`src/rtl/decode_packet.sv`:
```
// USB receive packet decoder: classifies ULPI packets by PID, reports handshakes and tokens,
// forwards DATAx payloads with CRC16 stripped. Build option DECODE_SOF_EN enables SOF decoding.
module decode_packet (
    input  logic        clock,
    input  logic        reset,
    input  logic        rx_tvalid_i,
    output logic        rx_tready_o,
    input  logic        rx_tlast_i,
    input  logic [7:0]  rx_tdata_i,
    output logic        hsk_recv_o,
    output logic [1:0]  hsk_type_o,
    output logic        tok_recv_o,
    output logic [1:0]  tok_type_o,
    output logic [6:0]  tok_addr_o,
    output logic [3:0]  tok_endp_o,
    output logic        sof_recv_o,
    output logic [10:0] sof_frame_o,
    output logic        trn_start_o,
    output logic [1:0]  trn_type_o,
    output logic        out_tvalid_o,
    input  logic        out_tready_i,
    output logic        out_tlast_o,
    output logic [7:0]  out_tdata_o,
    output logic        dat_done_o,
    output logic        dat_crc_ok_o,
    output logic        err_o
);

    localparam logic [4:0]  CRC5_RES  = 5'b01100;
    localparam logic [15:0] CRC16_RES = 16'hB001;

    typedef enum logic [1:0] {IDLE, TOKEN, DATA, DROP} state_t;

    state_t      state;
    logic        rdy_en;
    logic        done_pend;
    logic        crc_ok_pend;
    logic [1:0]  cnt;
    logic        tok_second;
    logic [7:0]  tok_b1;
    logic [1:0]  tok_kind;
    logic [7:0]  dly_p0;
    logic [7:0]  dly_p1;
    logic [15:0] crc16_q;

    logic        rx_fire;
    logic        out_free;
    logic [3:0]  pid;
    logic        pid_ok;
    logic [15:0] crc16_nxt;
    logic [4:0]  crc5_res;
    logic [10:0] tok_field;

    // Reflected CRC16 (poly 0x8005), data bits LSB first.
    function automatic logic [15:0] crc16_byte(input logic [15:0] c, input logic [7:0] d);
        logic [15:0] r;
        r = c;
        for (int i = 0; i < 8; i++) begin
            if (r[0] ^ d[i]) r = (r >> 1) ^ 16'hA001;
            else             r = r >> 1;
        end
        return r;
    endfunction

    // CRC5 residual over the 11 field bits plus the 5 transmitted CRC bits.
    function automatic logic [4:0] crc5_chk(input logic [15:0] bits);
        logic [4:0] r;
        r = 5'h1F;
        for (int i = 0; i < 16; i++) begin
            if (r[4] ^ bits[i]) r = {r[3:0], 1'b0} ^ 5'h05;
            else                r = {r[3:0], 1'b0};
        end
        return r;
    endfunction

    assign out_free  = !out_tvalid_o || out_tready_i;
    assign rx_fire   = rx_tvalid_i && rx_tready_o;
    assign pid       = rx_tdata_i[3:0];
    assign pid_ok    = (rx_tdata_i[7:4] == ~rx_tdata_i[3:0]);
    assign crc16_nxt = crc16_byte(crc16_q, rx_tdata_i);
    assign crc5_res  = crc5_chk({rx_tdata_i, tok_b1});
    assign tok_field = {rx_tdata_i[2:0], tok_b1};

    always_comb begin
        rx_tready_o = 1'b0;
        if (rdy_en) begin
            case (state)
                IDLE:  rx_tready_o = !dat_done_o;
                TOKEN: rx_tready_o = 1'b1;
                DATA:  rx_tready_o = !done_pend && out_free;
                DROP:  rx_tready_o = 1'b1;
            endcase
        end
    end

`ifndef DECODE_SOF_EN
    assign sof_recv_o  = 1'b0;
    assign sof_frame_o = 11'd0;
`endif

    always_ff @(posedge clock) begin
        if (reset) begin
            state        <= IDLE;
            rdy_en       <= 1'b0;
            done_pend    <= 1'b0;
            cnt          <= 2'd0;
            tok_second   <= 1'b0;
            hsk_recv_o   <= 1'b0;
            hsk_type_o   <= 2'd0;
            tok_recv_o   <= 1'b0;
            tok_type_o   <= 2'd0;
            tok_addr_o   <= 7'd0;
            tok_endp_o   <= 4'd0;
`ifdef DECODE_SOF_EN
            sof_recv_o   <= 1'b0;
            sof_frame_o  <= 11'd0;
`endif
            trn_start_o  <= 1'b0;
            trn_type_o   <= 2'd0;
            out_tvalid_o <= 1'b0;
            out_tlast_o  <= 1'b0;
            out_tdata_o  <= 8'd0;
            dat_done_o   <= 1'b0;
            dat_crc_ok_o <= 1'b0;
            err_o        <= 1'b0;
        end else begin
            rdy_en      <= 1'b1;
            hsk_recv_o  <= 1'b0;
            tok_recv_o  <= 1'b0;
`ifdef DECODE_SOF_EN
            sof_recv_o  <= 1'b0;
`endif
            trn_start_o <= 1'b0;
            dat_done_o  <= 1'b0;
            err_o       <= 1'b0;
            if (out_tvalid_o && out_tready_i) begin
                out_tvalid_o <= 1'b0;
                out_tlast_o  <= 1'b0;
            end

            case (state)
                IDLE: if (rx_fire) begin
                    if (!pid_ok) begin
                        err_o <= 1'b1;
                        if (!rx_tlast_i) state <= DROP;
                    end else begin
                        case (pid[1:0])
                            2'b10: if (rx_tlast_i) begin
                                hsk_recv_o <= 1'b1;
                                hsk_type_o <= pid[3:2];
                            end else begin
                                err_o <= 1'b1;
                                state <= DROP;
                            end
                            2'b01: begin
`ifndef DECODE_SOF_EN
                                // SOF is swallowed without complaint when not decoded.
                                if (pid[3:2] == 2'b01) begin
                                    if (!rx_tlast_i) state <= DROP;
                                end else
`endif
                                if (rx_tlast_i) begin
                                    err_o <= 1'b1;
                                end else begin
                                    tok_kind   <= pid[3:2];
                                    tok_second <= 1'b0;
                                    state      <= TOKEN;
                                end
                            end
                            2'b11: begin
                                trn_start_o <= 1'b1;
                                trn_type_o  <= pid[3:2];
                                crc16_q     <= 16'hFFFF;
                                cnt         <= 2'd0;
                                if (rx_tlast_i) begin
                                    err_o        <= 1'b1;
                                    dat_crc_ok_o <= 1'b0;
                                end else begin
                                    state <= DATA;
                                end
                            end
                            2'b00: begin
                                err_o <= 1'b1;
                                if (!rx_tlast_i) state <= DROP;
                            end
                        endcase
                    end
                end

                TOKEN: if (rx_fire) begin
                    if (!tok_second) begin
                        tok_b1     <= rx_tdata_i;
                        tok_second <= 1'b1;
                        if (rx_tlast_i) begin
                            err_o <= 1'b1;
                            state <= IDLE;
                        end
                    end else if (!rx_tlast_i) begin
                        err_o <= 1'b1;
                        state <= DROP;
                    end else begin
                        state <= IDLE;
                        if (crc5_res != CRC5_RES) begin
                            err_o <= 1'b1;
                        end
`ifdef DECODE_SOF_EN
                        else if (tok_kind == 2'b01) begin
                            sof_recv_o  <= 1'b1;
                            sof_frame_o <= tok_field;
                        end
`endif
                        else begin
                            tok_recv_o <= 1'b1;
                            tok_type_o <= tok_kind;
                            tok_addr_o <= tok_field[6:0];
                            tok_endp_o <= tok_field[10:7];
                        end
                    end
                end

                // Two-byte delay line: a byte leaves only once two more have arrived.
                DATA: if (done_pend) begin
                    if (out_free) begin
                        dat_done_o   <= 1'b1;
                        dat_crc_ok_o <= crc_ok_pend;
                        done_pend    <= 1'b0;
                        cnt          <= 2'd0;
                        state        <= IDLE;
                    end
                end else if (rx_fire) begin
                    crc16_q <= crc16_nxt;
                    dly_p0  <= rx_tdata_i;
                    dly_p1  <= dly_p0;
                    if (cnt == 2'd2) begin
                        out_tvalid_o <= 1'b1;
                        out_tdata_o  <= dly_p1;
                        out_tlast_o  <= rx_tlast_i;
                    end else begin
                        cnt <= cnt + 2'd1;
                    end
                    if (rx_tlast_i) begin
                        if (cnt == 2'd0) begin
                            err_o        <= 1'b1;
                            dat_crc_ok_o <= 1'b0;
                            state        <= IDLE;
                        end else begin
                            done_pend   <= 1'b1;
                            crc_ok_pend <= (crc16_nxt == CRC16_RES);
                        end
                    end
                end

                DROP: if (rx_fire && rx_tlast_i) state <= IDLE;
            endcase
        end
    end

endmodule

```
`config.mk`:
```
export PLATFORM = ihp-sg13g2
export DESIGN_NAME = decode_packet
export DESIGN_NICKNAME = d
export VERILOG_FILES = /design/src/rtl/decode_packet.sv
export SDC_FILE = /design/constraint.sdc
export NUM_CORES = 1
export LEC_CHECK = 0
export BUFFER_PORTS_ARGS = -buffer_cell sg13g2_buf_2
export CAP_MARGIN = 15
export CORE_ASPECT_RATIO = 1.25
export CORE_MARGIN = 20
export CORE_UTILIZATION = 53
export DETAILED_ROUTE_END_ITERATION = 10
export PLACE_DENSITY_LB_ADDON = 0.2
export SYNTH_ARGS = -nofsm -noshare
export SYNTH_HDL_FRONTEND = slang
export SYNTH_SLANG_ARGS = --single-unit
```
`constraint.sdc`:
```
create_clock -name clock -period 1.7 [get_ports clock]
set_clock_uncertainty 0.2 [all_clocks]
set_input_delay 0.085 -clock clock [delete_from_list [all_inputs] [get_ports clock]]
set_output_delay 0.085 -clock clock [all_outputs]
set_load 0.02 [all_outputs]
```
### Word-level counts from Yosys, hierarchy flattened

Index checks and enable logic that the tools add are counted.

| word-level totals | value |
|---|---|
| bits of input ports | 13 |
| register bits | 83 |
| word-level logic and storage cells | 256 |
| output and inout bits | 46 |

| cells by class | value |
|---|---|
| bitwise operators | 60 |
| mux-type cells | 108 |
| add/subtract/negate cells | 1 |
| equal/unequal tests | 30 |
| reduce and logical (&&, ||, !) cells | 32 |

Operator list:

| operator | count |
|---|---|
| $mux 16 | 13 |
| $mux 1 | 48 |
| $mux 3 | 16 |
| $mux 2 | 22 |
| $pmux 16 s2 | 1 |
| $not 2->2 | 15 |
| $reduce_and 7->1 | 4 |
| $not 2->3 | 8 |
| $xor 1x1->1 | 21 |
| $ne 2x2->1 const B | 9 |
| $ne 3x3->1 const B | 6 |
| $eq 16x16->1 const B | 1 |
| $reduce_and 4->1 | 4 |
| $not 1->1 | 13 |
| $eq 2x2->1 const B | 5 |
| $reduce_and 10->1 | 1 |
| $reduce_and 5->1 | 2 |
| $reduce_or 5->1 | 2 |
| $reduce_and 9->1 | 1 |
| $pmux 2 s4 | 1 |
| $eq 2x1->1 const B | 3 |
| $logic_not 2->1 | 3 |
| $pmux 1 s3 | 2 |
| $pmux 2 s3 | 1 |
| other kinds (19) | 29 |

### Longest topological paths before layout

Gate-level depths: netlist of run 1.

| logic depth | value |
|---|---|
| depth after elaboration | 37 |
| gate-level depth with buffers | 10 |
| mapped depth without buffers | 7 |

### Least setup slack after synthesis of run 1

Ideal clock, no wire load.

| path | value |
|---|---|
| path kind | reg-to-reg |
| from | register state[1] |
| to | register tok_addr_o[2] |
| data required time | 1.378 ns |
| library setup time | 0.122 ns |
| stages on the path, launching flop included | 10 |
| clock period less this slack | 1.613 ns |
| setup slack | 0.087 ns |
| buffers on the path | 3 |
| data arrival time | 1.291 ns |
| cell sequence | dfrbpq_1 -> buf_16 -> nor2b_2 -> a221oi_1 -> nor2_2 -> nand3_1 -> a221oi_1 -> buf_4 -> buf_16 -> mux2_1 |

| on the way | value |
|---|---|
| longest elaborated chain between the ends | 6 |
| elaborated cells on any way between the ends | 9 |
| classes of those cells | eq/ne: 3; mux: 2; reduce/logical: 4 |

RTL lines:

| item | RTL line | RTL |
|---|---|---|
| start: declaration | 34 | `state_t state;` |
| start signal: assignment | 103 | `state <= IDLE;` |
| start signal: assignment | 145 | `if (!rx_tlast_i) state <= DROP;` |
| start signal: assignment | 153 | `state <= DROP;` |
| $eq 2x1->1 or $eq 2x2->1 (tied branches) | 87, 141 |  |
| $reduce_or 2->1 (no line) | n/a |  |
| $pmux 1 s3 | 87 | `case (state)` |
| $mux 1 | 86 | `if (rdy_en) begin` |
| $logic_and 1x1->1 | 77 | `assign rx_fire = rx_tvalid_i && rx_tready_o;` |
| $reduce_and 5->1 (no line) * | n/a |  |
| end signal: assignment | 215 | `tok_addr_o <= tok_field[6:0];` |
| end: declaration | 14 | `output logic [6:0] tok_addr_o,` |

Mark *: on every way between the ends. The rest lies on a longest branch, timed or not.
A chain may end at the register's enable or synchronous reset.

### Final worst setup path of run 1

| path | value |
|---|---|
| from | register tok_b1[1] |
| to | register tok_addr_o[5] |

| on the way | value |
|---|---|
| longest elaborated chain between the ends | 18 |
| elaborated cells on any way between the ends | 38 |
| classes of those cells | eq/ne: 1; mux: 15; bitwise: 21; reduce/logical: 1 |

RTL lines:

| item | RTL line | RTL |
|---|---|---|
| start: declaration | 40 | `logic [7:0] tok_b1;` |
| start signal: assignment | 192 | `tok_b1 <= rx_tdata_i;` |
| $xor 1x1->1 * | 70 | `if (r[4] ^ bits[i]) r = {r[3:0], 1'b0} ^ 5'h05;` |
| $mux 3 * | 70 |  |
| $xor 1x1->1 or $mux 3 (tied branches) | 70 |  |
| $mux 3 or $not 2->2 (tied branches) | n/a |  |
| $mux 3 | 70 |  |
| $not 2->2 (no line) or $xor 1x1->1 (tied branches) | n/a |  |
| $mux 3 | 70 |  |
| $xor 1x1->1 or $mux 3 (tied branches) | 70 |  |
| [... 2 more ...] | n/a |  |
| $not 2->2 (no line) or $xor 1x1->1 (tied branches) | n/a |  |
| $mux 3 | 70 |  |
| $xor 1x1->1 or $mux 3 (tied branches) | 70 |  |
| $mux 3 or $not 2->2 (tied branches) | n/a |  |
| $mux 3 | 70 |  |
| $ne 5x4->1 * | 203 | `if (crc5_res != CRC5_RES) begin` |
| $not 1->1 (no line) * | n/a |  |
| $reduce_and 5->1 (no line) * | n/a |  |

Marks and branches as above.

==> out/qor.yml, run 1 <==
run_status:
  outcome: "complete, but fails checks"
  violations: "max-fanout violations"
min_path:
  hold_path_depth: 2
  holdPathEnd: "crc_ok_pend"
  hp-class: "reg2reg"
  holdCritStartpoint: "crc_ok_pend"
sta:
  fin_crit_ps: 1670
  max_freq_mhz: 601
  rsz0062_at_grt: "yes"
  worstMarginPinSlew_ps: 291
  setup_viol: 0
  maxSlewViolCount: 0
  drv_fanout: 1
  hold_violations: 0
  slew-limit-headroom_pct: 88.4
  timing.final.crit_share_pct: 97.9
  worst_slack_ps: 34.9
global_routing:
  first_global_vias: 3500
  grt_max_degree: 17
  track_usage_pct: 7.69
  gr-total-overflow: 0
  antenna_found_initial: 0
  grt_pass1_wl_mm: 22.7
clock_network:
  cts_sinks: 83
  root_buffer: "buf_4"
  cts_buffers: 17
  cts_tree: "built"
  htree_levels: 4
  cts_buffer_depth: 2
  path_clk_slew_ps: 30
  clock_latency_ps: 340
setup_path:
  crit_family: "XOR/XNOR gates"
  cpMostUsedCell: "xnor2_1"
  timing.rr.end: "tok_addr_o[5]"
  critical_path.startpoint_type: "register"
  r2r-start: "tok_b1[1]"
  crit_chain: "xnor2_1 > xnor2_1 > xnor2_1 > and2_1 > nand3_1 > a221oi_1 > buf_4 > mux2_2"
  worst_r2r_path_depth: 8
  reg2reg_slack_ps: 30
  cp_max_fo: 7
  worstPathRequired_ps: 1730
  cp-startpoint: "tok_b1[1]"
  cp.arrival_ps: 1690
  slowest_stage: "dfrbpq_1"
  worstSetupPathType: "reg2reg"
  cpPeakStageDelay_ps: 190
  critPathCaptureType: "register"
  crit_buf_inv: 1
yosys:
  ys_ff_latch: 83
  synth_comb_area_leader: "simple AND/OR/NAND/NOR gates"
  synthTopCellsByArea: "dfrbpq_1, mux2_1, xnor2_1"
  synth_cell_types: 39
  yosys.area.top_type: "dfrbpq_1"
  yosys.area_share.xor_xnor_pct: 7.64
  yosysWarnings: 1
  postSynthCellCount: 439
  synth-simple-area-share_pct: 16.2
  synth_ff_type: "dfrbpq_1"
  synth_area_sq_mm: 0.00817
  avgSynthCellArea_sq_um: 18.6
  synthMuxAreaShare_pct: 11.2
  synth_top_cell_area_share_pct: 49.8
  synth_compound_area_share_pct: 6.73
  seq_area_frac_synth_pct: 49.8
place:
  dp_slack_ps: -14.3
  hpwl_mm: 11.4
  portBuffers: 46
  gp_congestion: 0.489
layout:
  layout_common_cells: "tiehi, dfrbpq_1, buf_2"
  fillers: 773
  drive_gt1_share_pct: 16.1
  antennaDiodeCount: 0
  area_delta_synth_final_pct: 21.3
  final_nets: 641
  final_common_cell: "tiehi"
  final_util_pct: 65.7
die:
  n_tap_cell: 0
  initial_core_util_pct: 54.1
  boundaryPins: 59
  chipWidth_um: 151
  dieArea_sq_mm: 0.0270
  rows: 36
  coreArea_sq_mm: 0.0151
  fp.dieH_um: 179
run:
  max_cap_viol_count: 0
drt:
  antenna_violating_nets_post_route: 0
  drc: 0
  dr_total_vias: 3455
  routed_via_density: 5.41
  wirelength_mm: 14.4
  firstDrtPassIters: 4
  routedWlPerCell_um: 22.6
  first_iter_violations: 193
power_and_ir_drop:
  p_per_area_mw_per_mm2: 536
  power_leakage_nw: 375
  ir_worst_vdd_uv: 6950
-- layout make-up --
class | instances | area, sq um | share of cell area [%]
clock inverters | 13 | 70.8 | 0.714
repair buffers | 120 | 1160 | 11.7
clock buffers | 17 | 392 | 3.96
tie cells | 95 | 689 | 6.96
flip-flops and latches | 83 | 4070 | 41.1
multi-input cells | 295 | 3430 | 34.7
inverters | 16 | 92.5 | 0.934
-- report_power, final --
part,switching [mW],total [mW],internal [mW]
Combinational,0.512,1.00,0.489
Clock,0.515,1.25,0.733
Sequential,0.109,3.06,2.95
-- state kept, by name (all words and copies together) (netlist names), 2 cells and up --
register     cells
crc16_q         16
hsk_type_o       2
trn_type_o       2
tok_endp_o       4
cnt              2
out_tdata_o      8
tok_b1           8
state            2
tok_addr_o       7
dly_p1           8
tok_type_o       2
dly_p0           8
tok_kind         2
-- worst register-to-register path, delay by kind of cell, from the launching register on --
kind / cells / stage delay, ps
xor+xnor: 3 / 390
flops: 1 / 190
mux: 1 / 190
simple gates: 2 / 220
compound gates: 1 / 190
buf+inv: 1 / 180
-- worst max-delay path by stage --
stage	end	slack [ps]	cells past startpoint
final	tok_addr_o[5]	30	8
after global routing	tok_type_o[0]	-60	8
after CTS	tok_addr_o[5]	8	8
after detailed placement	tok_kind[1]	-10	9
after global placement	tok_kind[0]	5	9
after floorplan	tok_addr_o[2]	90	9
-- Yosys cell counts, types with 3 or more instances --
library cell / count
o21ai_1: 28
mux2_2: 5
buf_1: 19
nand4_1: 9
buf_8: 8
buf_2: 7
and2_1: 7
nor4_1: 6
a21oi_1: 19
nand2b_1: 7
mux2_1: 45
xor2_1: 11
dfrbpq_1: 83
xnor2_1: 32
nor3_1: 6
nor2b_1: 25
nor2_1: 21
and4_1: 3
inv_1: 15
a221oi_1: 5
nand3_1: 10
nand2_1: 36
buf_4: 7
-- stage by stage --
stage	area, sq um	hold WS [ps]	power [mW]	setup TNS (ps)	cells
after detailed placement	9140	85.4	4.03	-22.2	592
after CTS	9810	88.2	5.31	0	634
after global routing	9910	110	5.55	-648	639
final	9910	94.7	5.31	0	639
after global placement	9140	77.7	4.00	0	592
after floorplan	8850	55.2	3.79	0	532
-- repair_timing --
item / 4_1_cts / 5_1_grt
resized for setup: 3 / 15
setup buffers: 0 / 5
endpoints found under the hold margin: 41 / 0
pin swaps: 0 / 17
hold buffers: 12 / 0
setup endpoints to repair: 8 / 48
-- routing by layer --
layer | global-route usage, % | vias up | routed length (um)
Metal5 | 0 | - | 1
Metal4 | 0.256 | 2 | 618
Metal3 | 10.9 | 94 | 5580
Metal2 | 20.7 | 1524 | 8220
Metal1 | - | 1835 | -
-- cell families (layout without fill, tap and decap cells) --
group                     Yosys count  in the layout
other                               2             95
xor gates and xnor gates           43             43
buffers and inverters              59            166
DFF                                83             83
AOI/OAI and AO/OA                  56             56
and+or+nand+nor                   146            146
muxes                              50             50
No activity file was read; power rests on OpenSTA's default activity.
==> run 2: changes to the inputs <==
--- a/config.mk
+++ b/config.mk
@@ -9,7 +9,7 @@
 export CAP_MARGIN = 15
 export CORE_ASPECT_RATIO = 1.25
 export CORE_MARGIN = 20
-export CORE_UTILIZATION = 53
+export CORE_UTILIZATION = 25
 export DETAILED_ROUTE_END_ITERATION = 10
 export PLACE_DENSITY_LB_ADDON = 0.2
 export SYNTH_ARGS = -nofsm -noshare
==> constraint.sdc (replaced) <==
create_clock -name clock -period 1.8 [get_ports clock]
set_clock_uncertainty 0.2 [all_clocks]
set_input_delay 0.09 -clock clock [delete_from_list [all_inputs] [get_ports clock]]
set_output_delay 0.09 -clock clock [all_outputs]
set_load 0.02 [all_outputs]
==> out/qor.yml, run 2 (synthesis results as in run 1) <==
die:
  n_tap_cell: 0
  initial_core_util_pct: 25.8
  rows: 52
  coreArea_sq_mm: 0.0317
  dieArea_sq_mm: 0.0488
  boundaryPins: 59
  fp.dieH_um: 242
  chipWidth_um: 202
sta:
  drv_fanout: 1
  slew-limit-headroom_pct: 87.5
  final.setup.tns_ps: 0
  hold_violations: 0
  rsz0062_at_grt: "yes"
  fin_crit_ps: 1700
  hold-worst-slack_ps: 84.6
  max_freq_mhz: 588
  maxSlewViolCount: 0
  worst_slack_ps: 98.5
  setup_viol: 0
  worstMarginPinSlew_ps: 313
  timing.final.crit_share_pct: 94.5
place:
  dp_slack_ps: 25.1
  gp_congestion: 0.502
  hpwl_mm: 12.8
  place_area_sq_mm: 0.00916
  portBuffers: 46
setup_path:
  critical_path.startpoint_type: "primary input"
  reg2reg_slack_ps: 110
  timing.rr.end: "tok_addr_o[5]"
  worst_r2r_path_depth: 9
  critPathCaptureType: "register"
  worstPathRequired_ps: 1780
  cp_max_fo: 7
  cp.arrival_ps: 1680
  r2r-start: "tok_b1[3]"
  worstSetupPathType: "in2reg"
run:
  max_cap_viol_count: 0
layout:
  multi_input_area_sq_mm: 0.00341
  area_delta_synth_final_pct: 26.2
  largest_reg_flops: 16
  final_nets: 650
  design_area_sq_mm: 0.0103
  fillers: 2127
  largest_register: "crc16_q"
  drive_gt1_share_pct: 14.4
  layout_common_cells: "tiehi, dfrbpq_1, buf_1"
  antennaDiodeCount: 0
  final_common_cell: "tiehi"
  seq_area_sq_mm: 0.00407
clock_network:
  cts_buffer_depth: 2
  cts_sinks: 83
  cts_tree: "built"
  path_clk_slew_ps: 30
  htree_levels: 4
  clock_latency_ps: 300
  cts_buffers: 17
  root_buffer: "buf_8"
min_path:
  holdPathEnd: "crc_ok_pend"
  hold_path_depth: 2
  holdCritStartpoint: "crc_ok_pend"
  hp-class: "reg2reg"
power_and_ir_drop:
  ir_worst_vdd_uv: 15100
  power_leakage_nw: 1380
  p_per_area_mw_per_mm2: 566
drt:
  drc: 0
  wirelength_mm: 16.2
  firstDrtPassIters: 4
  antenna_violating_nets_post_route: 0
  first_iter_violations: 161
  routed_via_density: 5.22
  routedWlPerCell_um: 25.0
  dr_total_vias: 3382
global_routing:
  grt_pass1_wl_mm: 25.4
  grt_max_degree: 17
  track_usage_pct: 4.70
  first_global_vias: 3614
  antenna_found_initial: 0
  gr-total-overflow: 0
run_status:
  violations: "max-fanout violations"
  outcome: "complete, but fails checks"
-- run 2: worst max-delay path by stage --
| stage | start | endpoint | slack [ps] | cells after the start |
|---|---|---|---|---|
| 2_1_floorplan | state[1] | tok_addr_o[2] | 190 | 9 |
| 3_3_place_gp | tok_b1[1] | tok_type_o[0] | 50 | 9 |
| 3_5_place_dp | tok_b1[4] | tok_addr_o[5] | 30 | 9 |
| 4_1_cts | tok_b1[4] | tok_addr_o[5] | 6 | 9 |
| 5_1_grt | tok_b1[4] | tok_addr_o[5] | -30 | 9 |
| 6_report | rx_tdata_i[0] | tok_kind[1] | 100 | 10 |
-- run 2: cell type report --
type | count | share of cell area, %
clock inverter | 13 | 0.686
multi-input combinational | 295 | 33.1
sequential | 83 | 39.5
timing repair buffer | 129 | 11.9
inverter | 16 | 0.897
clock buffer | 17 | 7.27
tie | 95 | 6.69
-- run 2: report_power, final --
part / switching (mW) / internal (mW)
Clock: 0.629 / 1.35
Sequential: 0.105 / 2.79
Combinational: 0.480 / 0.470
Total: 1.21 / 4.61
-- run 2: routing by layer --
layer	track usage, %	vias up	share of wire, %	wire, um
Metal1	-	1854	-	-
Metal5	0	-	0	0
Metal3	7.03	42	41	6640
Metal2	12.4	1486	57	9320
Metal4	0	0	1.7	270
-- run 2: timing repair --
item                                   CTS  global route
setup buffers                            0            14
hold buffers                            12             0
setup endpoints to repair                0            25
endpoints found under the hold margin   35             0
resized for setup                        0             6
-- run 2: worst max-delay path, stage by stage --
cell,delay (ps)
dlygate4sd3_1,340
buf_2,150
xor2_1,140
nand4_1,120
buf_2,140
nor3_2,140
nand2_1,90
nor4_1,160
buf_1,140
mux2_1,170
-- run 2: through the flow --
step / power (mW) / utilization (%) / cells
after floorplan: 3.58 / - / 532
after global placement: 3.77 / 28.9 / 592
after detailed placement: 3.77 / 28.9 / 592
after CTS: 5.80 / 32.1 / 634
after global routing: 6.08 / 32.5 / 648
final: 5.83 / 32.5 / 648
==> run 3: changes to the inputs <==
--- a/config.mk
+++ b/config.mk
@@ -6,12 +6,13 @@
 export NUM_CORES = 1
 export LEC_CHECK = 0
 export BUFFER_PORTS_ARGS = -buffer_cell sg13g2_buf_2
-export CAP_MARGIN = 15
+export CAP_MARGIN = 20
 export CORE_ASPECT_RATIO = 1.25
 export CORE_MARGIN = 20
 export CORE_UTILIZATION = 25
 export DETAILED_ROUTE_END_ITERATION = 10
-export PLACE_DENSITY_LB_ADDON = 0.2
+export HOLD_SLACK_MARGIN = 0.15
+export PLACE_DENSITY_LB_ADDON = 0.08
 export SYNTH_ARGS = -nofsm -noshare
 export SYNTH_HDL_FRONTEND = slang
 export SYNTH_SLANG_ARGS = --single-unit
==> out/qor.yml, run 3 (synthesis results as in run 1) <==
run_status:
  outcome: "complete, but fails checks"
  violations: "max-fanout violations"
clock_network:
  clock_latency_ps: 310
  cts_buffer_depth: 2
  htree_levels: 4
  path_clk_slew_ps: 30
  cts_buffers: 17
  cts_sinks: 83
  cts_tree: "built"
  root_buffer: "buf_8"
layout:
  largest_reg_flops: 16
  layout_common_cells: "tiehi, dfrbpq_1, dlygate4sd3_1"
  stdcell_count: 695
  final_util_pct: 34.9
  final_common_cell: "tiehi"
  drive_gt1_share_pct: 13.2
  area_delta_synth_final_pct: 35.4
  largest_register: "crc16_q"
  antennaDiodeCount: 0
  final_nets: 697
  design_area_sq_mm: 0.0111
sta:
  slew-limit-headroom_pct: 87.3
  timing.final.crit_share_pct: 97.2
  worstMarginPinSlew_ps: 318
  hold-worst-slack_ps: 144
  rsz0062_at_grt: "yes"
  hold_violations: 0
  worst_slack_ps: 50.3
  fin_crit_ps: 1750
  setup_viol: 0
  maxSlewViolCount: 0
  drv_fanout: 1
  max_freq_mhz: 572
  final.setup.tns_ps: 0
min_path:
  hp-class: "reg2reg"
  hold_path_depth: 1
  holdCritStartpoint: "crc16_q[10]"
  holdPathEnd: "crc16_q[10]"
place:
  portBuffers: 46
  gp_congestion: 0.497
  place_area_sq_mm: 0.00912
  dp.cells: 592
  dp_slack_ps: -0.0194
  hpwl_mm: 13.5
run:
  max_cap_viol_count: 0
die:
  fp.dieH_um: 242
  n_tap_cell: 0
  rows: 52
  initial_core_util_pct: 25.8
  dieArea_sq_mm: 0.0488
  boundaryPins: 59
  coreArea_sq_mm: 0.0317
  chipWidth_um: 202
setup_path:
  reg2reg_slack_ps: 50
  r2r-start: "tok_b1[3]"
  worstPathRequired_ps: 1800
  timing.rr.end: "tok_addr_o[5]"
  critPathCaptureType: "register"
  worst_r2r_path_depth: 9
  cp.arrival_ps: 1750
  cp_max_fo: 6
  critical_path.startpoint_type: "register"
  worstSetupPathType: "reg2reg"
drt:
  antenna_violating_nets_post_route: 0
  first_iter_violations: 126
  drc: 0
  dr_total_vias: 3535
  firstDrtPassIters: 4
  routed_via_density: 5.09
  wirelength_mm: 17.8
  routedWlPerCell_um: 25.7
global_routing:
  grt_pass1_wl_mm: 27.3
  track_usage_pct: 5.08
  antenna_found_initial: 0
  grt_max_degree: 17
  gr-total-overflow: 0
  first_global_vias: 3847
power_and_ir_drop:
  p_per_area_mw_per_mm2: 544
  power_leakage_nw: 1340
  finalPower_mw: 6.02
  ir_worst_vdd_uv: 12100
[run 3: cell count changes in the layout (fill, tap and decap cells not counted), sizes merged]
cell and delta:
buf -4, dlygate4sd3 +51
[run 3: worst max path at each step]
stage	start	endpoint	slack, ps	cells after the start
floorplan	state[1]	tok_addr_o[2]	190	9
global route	tok_b1[0]	tok_addr_o[2]	-40	9
finish	tok_b1[3]	tok_addr_o[5]	50	9
CTS	tok_b1[0]	tok_addr_o[4]	9	9
global placement	rx_tdata_i[1]	hsk_type_o[1]	-10	9
detailed placement	rx_tdata_i[0]	tok_kind[1]	-0.02	9
[run 3: timing repair]
item | 4_1_cts | 5_1_grt
gates resized for setup | 1 | 4
hold endpoints to repair | 75 | 0
pin swaps | 1 | 11
cloned | 0 | 0
setup buffers | 0 | 10
hold buffers | 63 | 0
endpoints found under the setup margin | 7 | 20
[run 3: power breakdown]
part,internal (mW),total (mW),switching (mW)
sequential,2.79,2.88,0.0882
clock,1.35,1.98,0.627
combinational,0.639,1.15,0.514
total,4.79,6.02,1.23
[run 3: final cells by class]
| type | count | area, sq um |
|---|---|---|
| flip-flops and latches | 83 | 4070 |
| clock inverters | 13 | 70.8 |
| fillers | 2108 | 20600 |
| inverters | 16 | 92.5 |
| clock buffers | 17 | 749 |
| multi-input cells | 295 | 3410 |
| tie cells | 95 | 689 |
| repair buffers | 176 | 1970 |
[run 3: layer usage]
metal   vias up  global-route usage, %  routed length (um)
Metal5        -                      0                   2
Metal4        2                      0                 166
Metal3       34                   7.51                7300
Metal2     1552                   13.6               10400
Metal1     1947                      -                   -
[run 3: worst max-delay path, cell delays in order (launching register included)]
cell and delay [ps]:
dfrbpq_2 190, xnor2_1 100, xnor2_1 150, xnor2_1 130
and2_1 130, nand3_1 80, a221oi_1 220, buf_4 180
buf_2 90, mux2_2 170
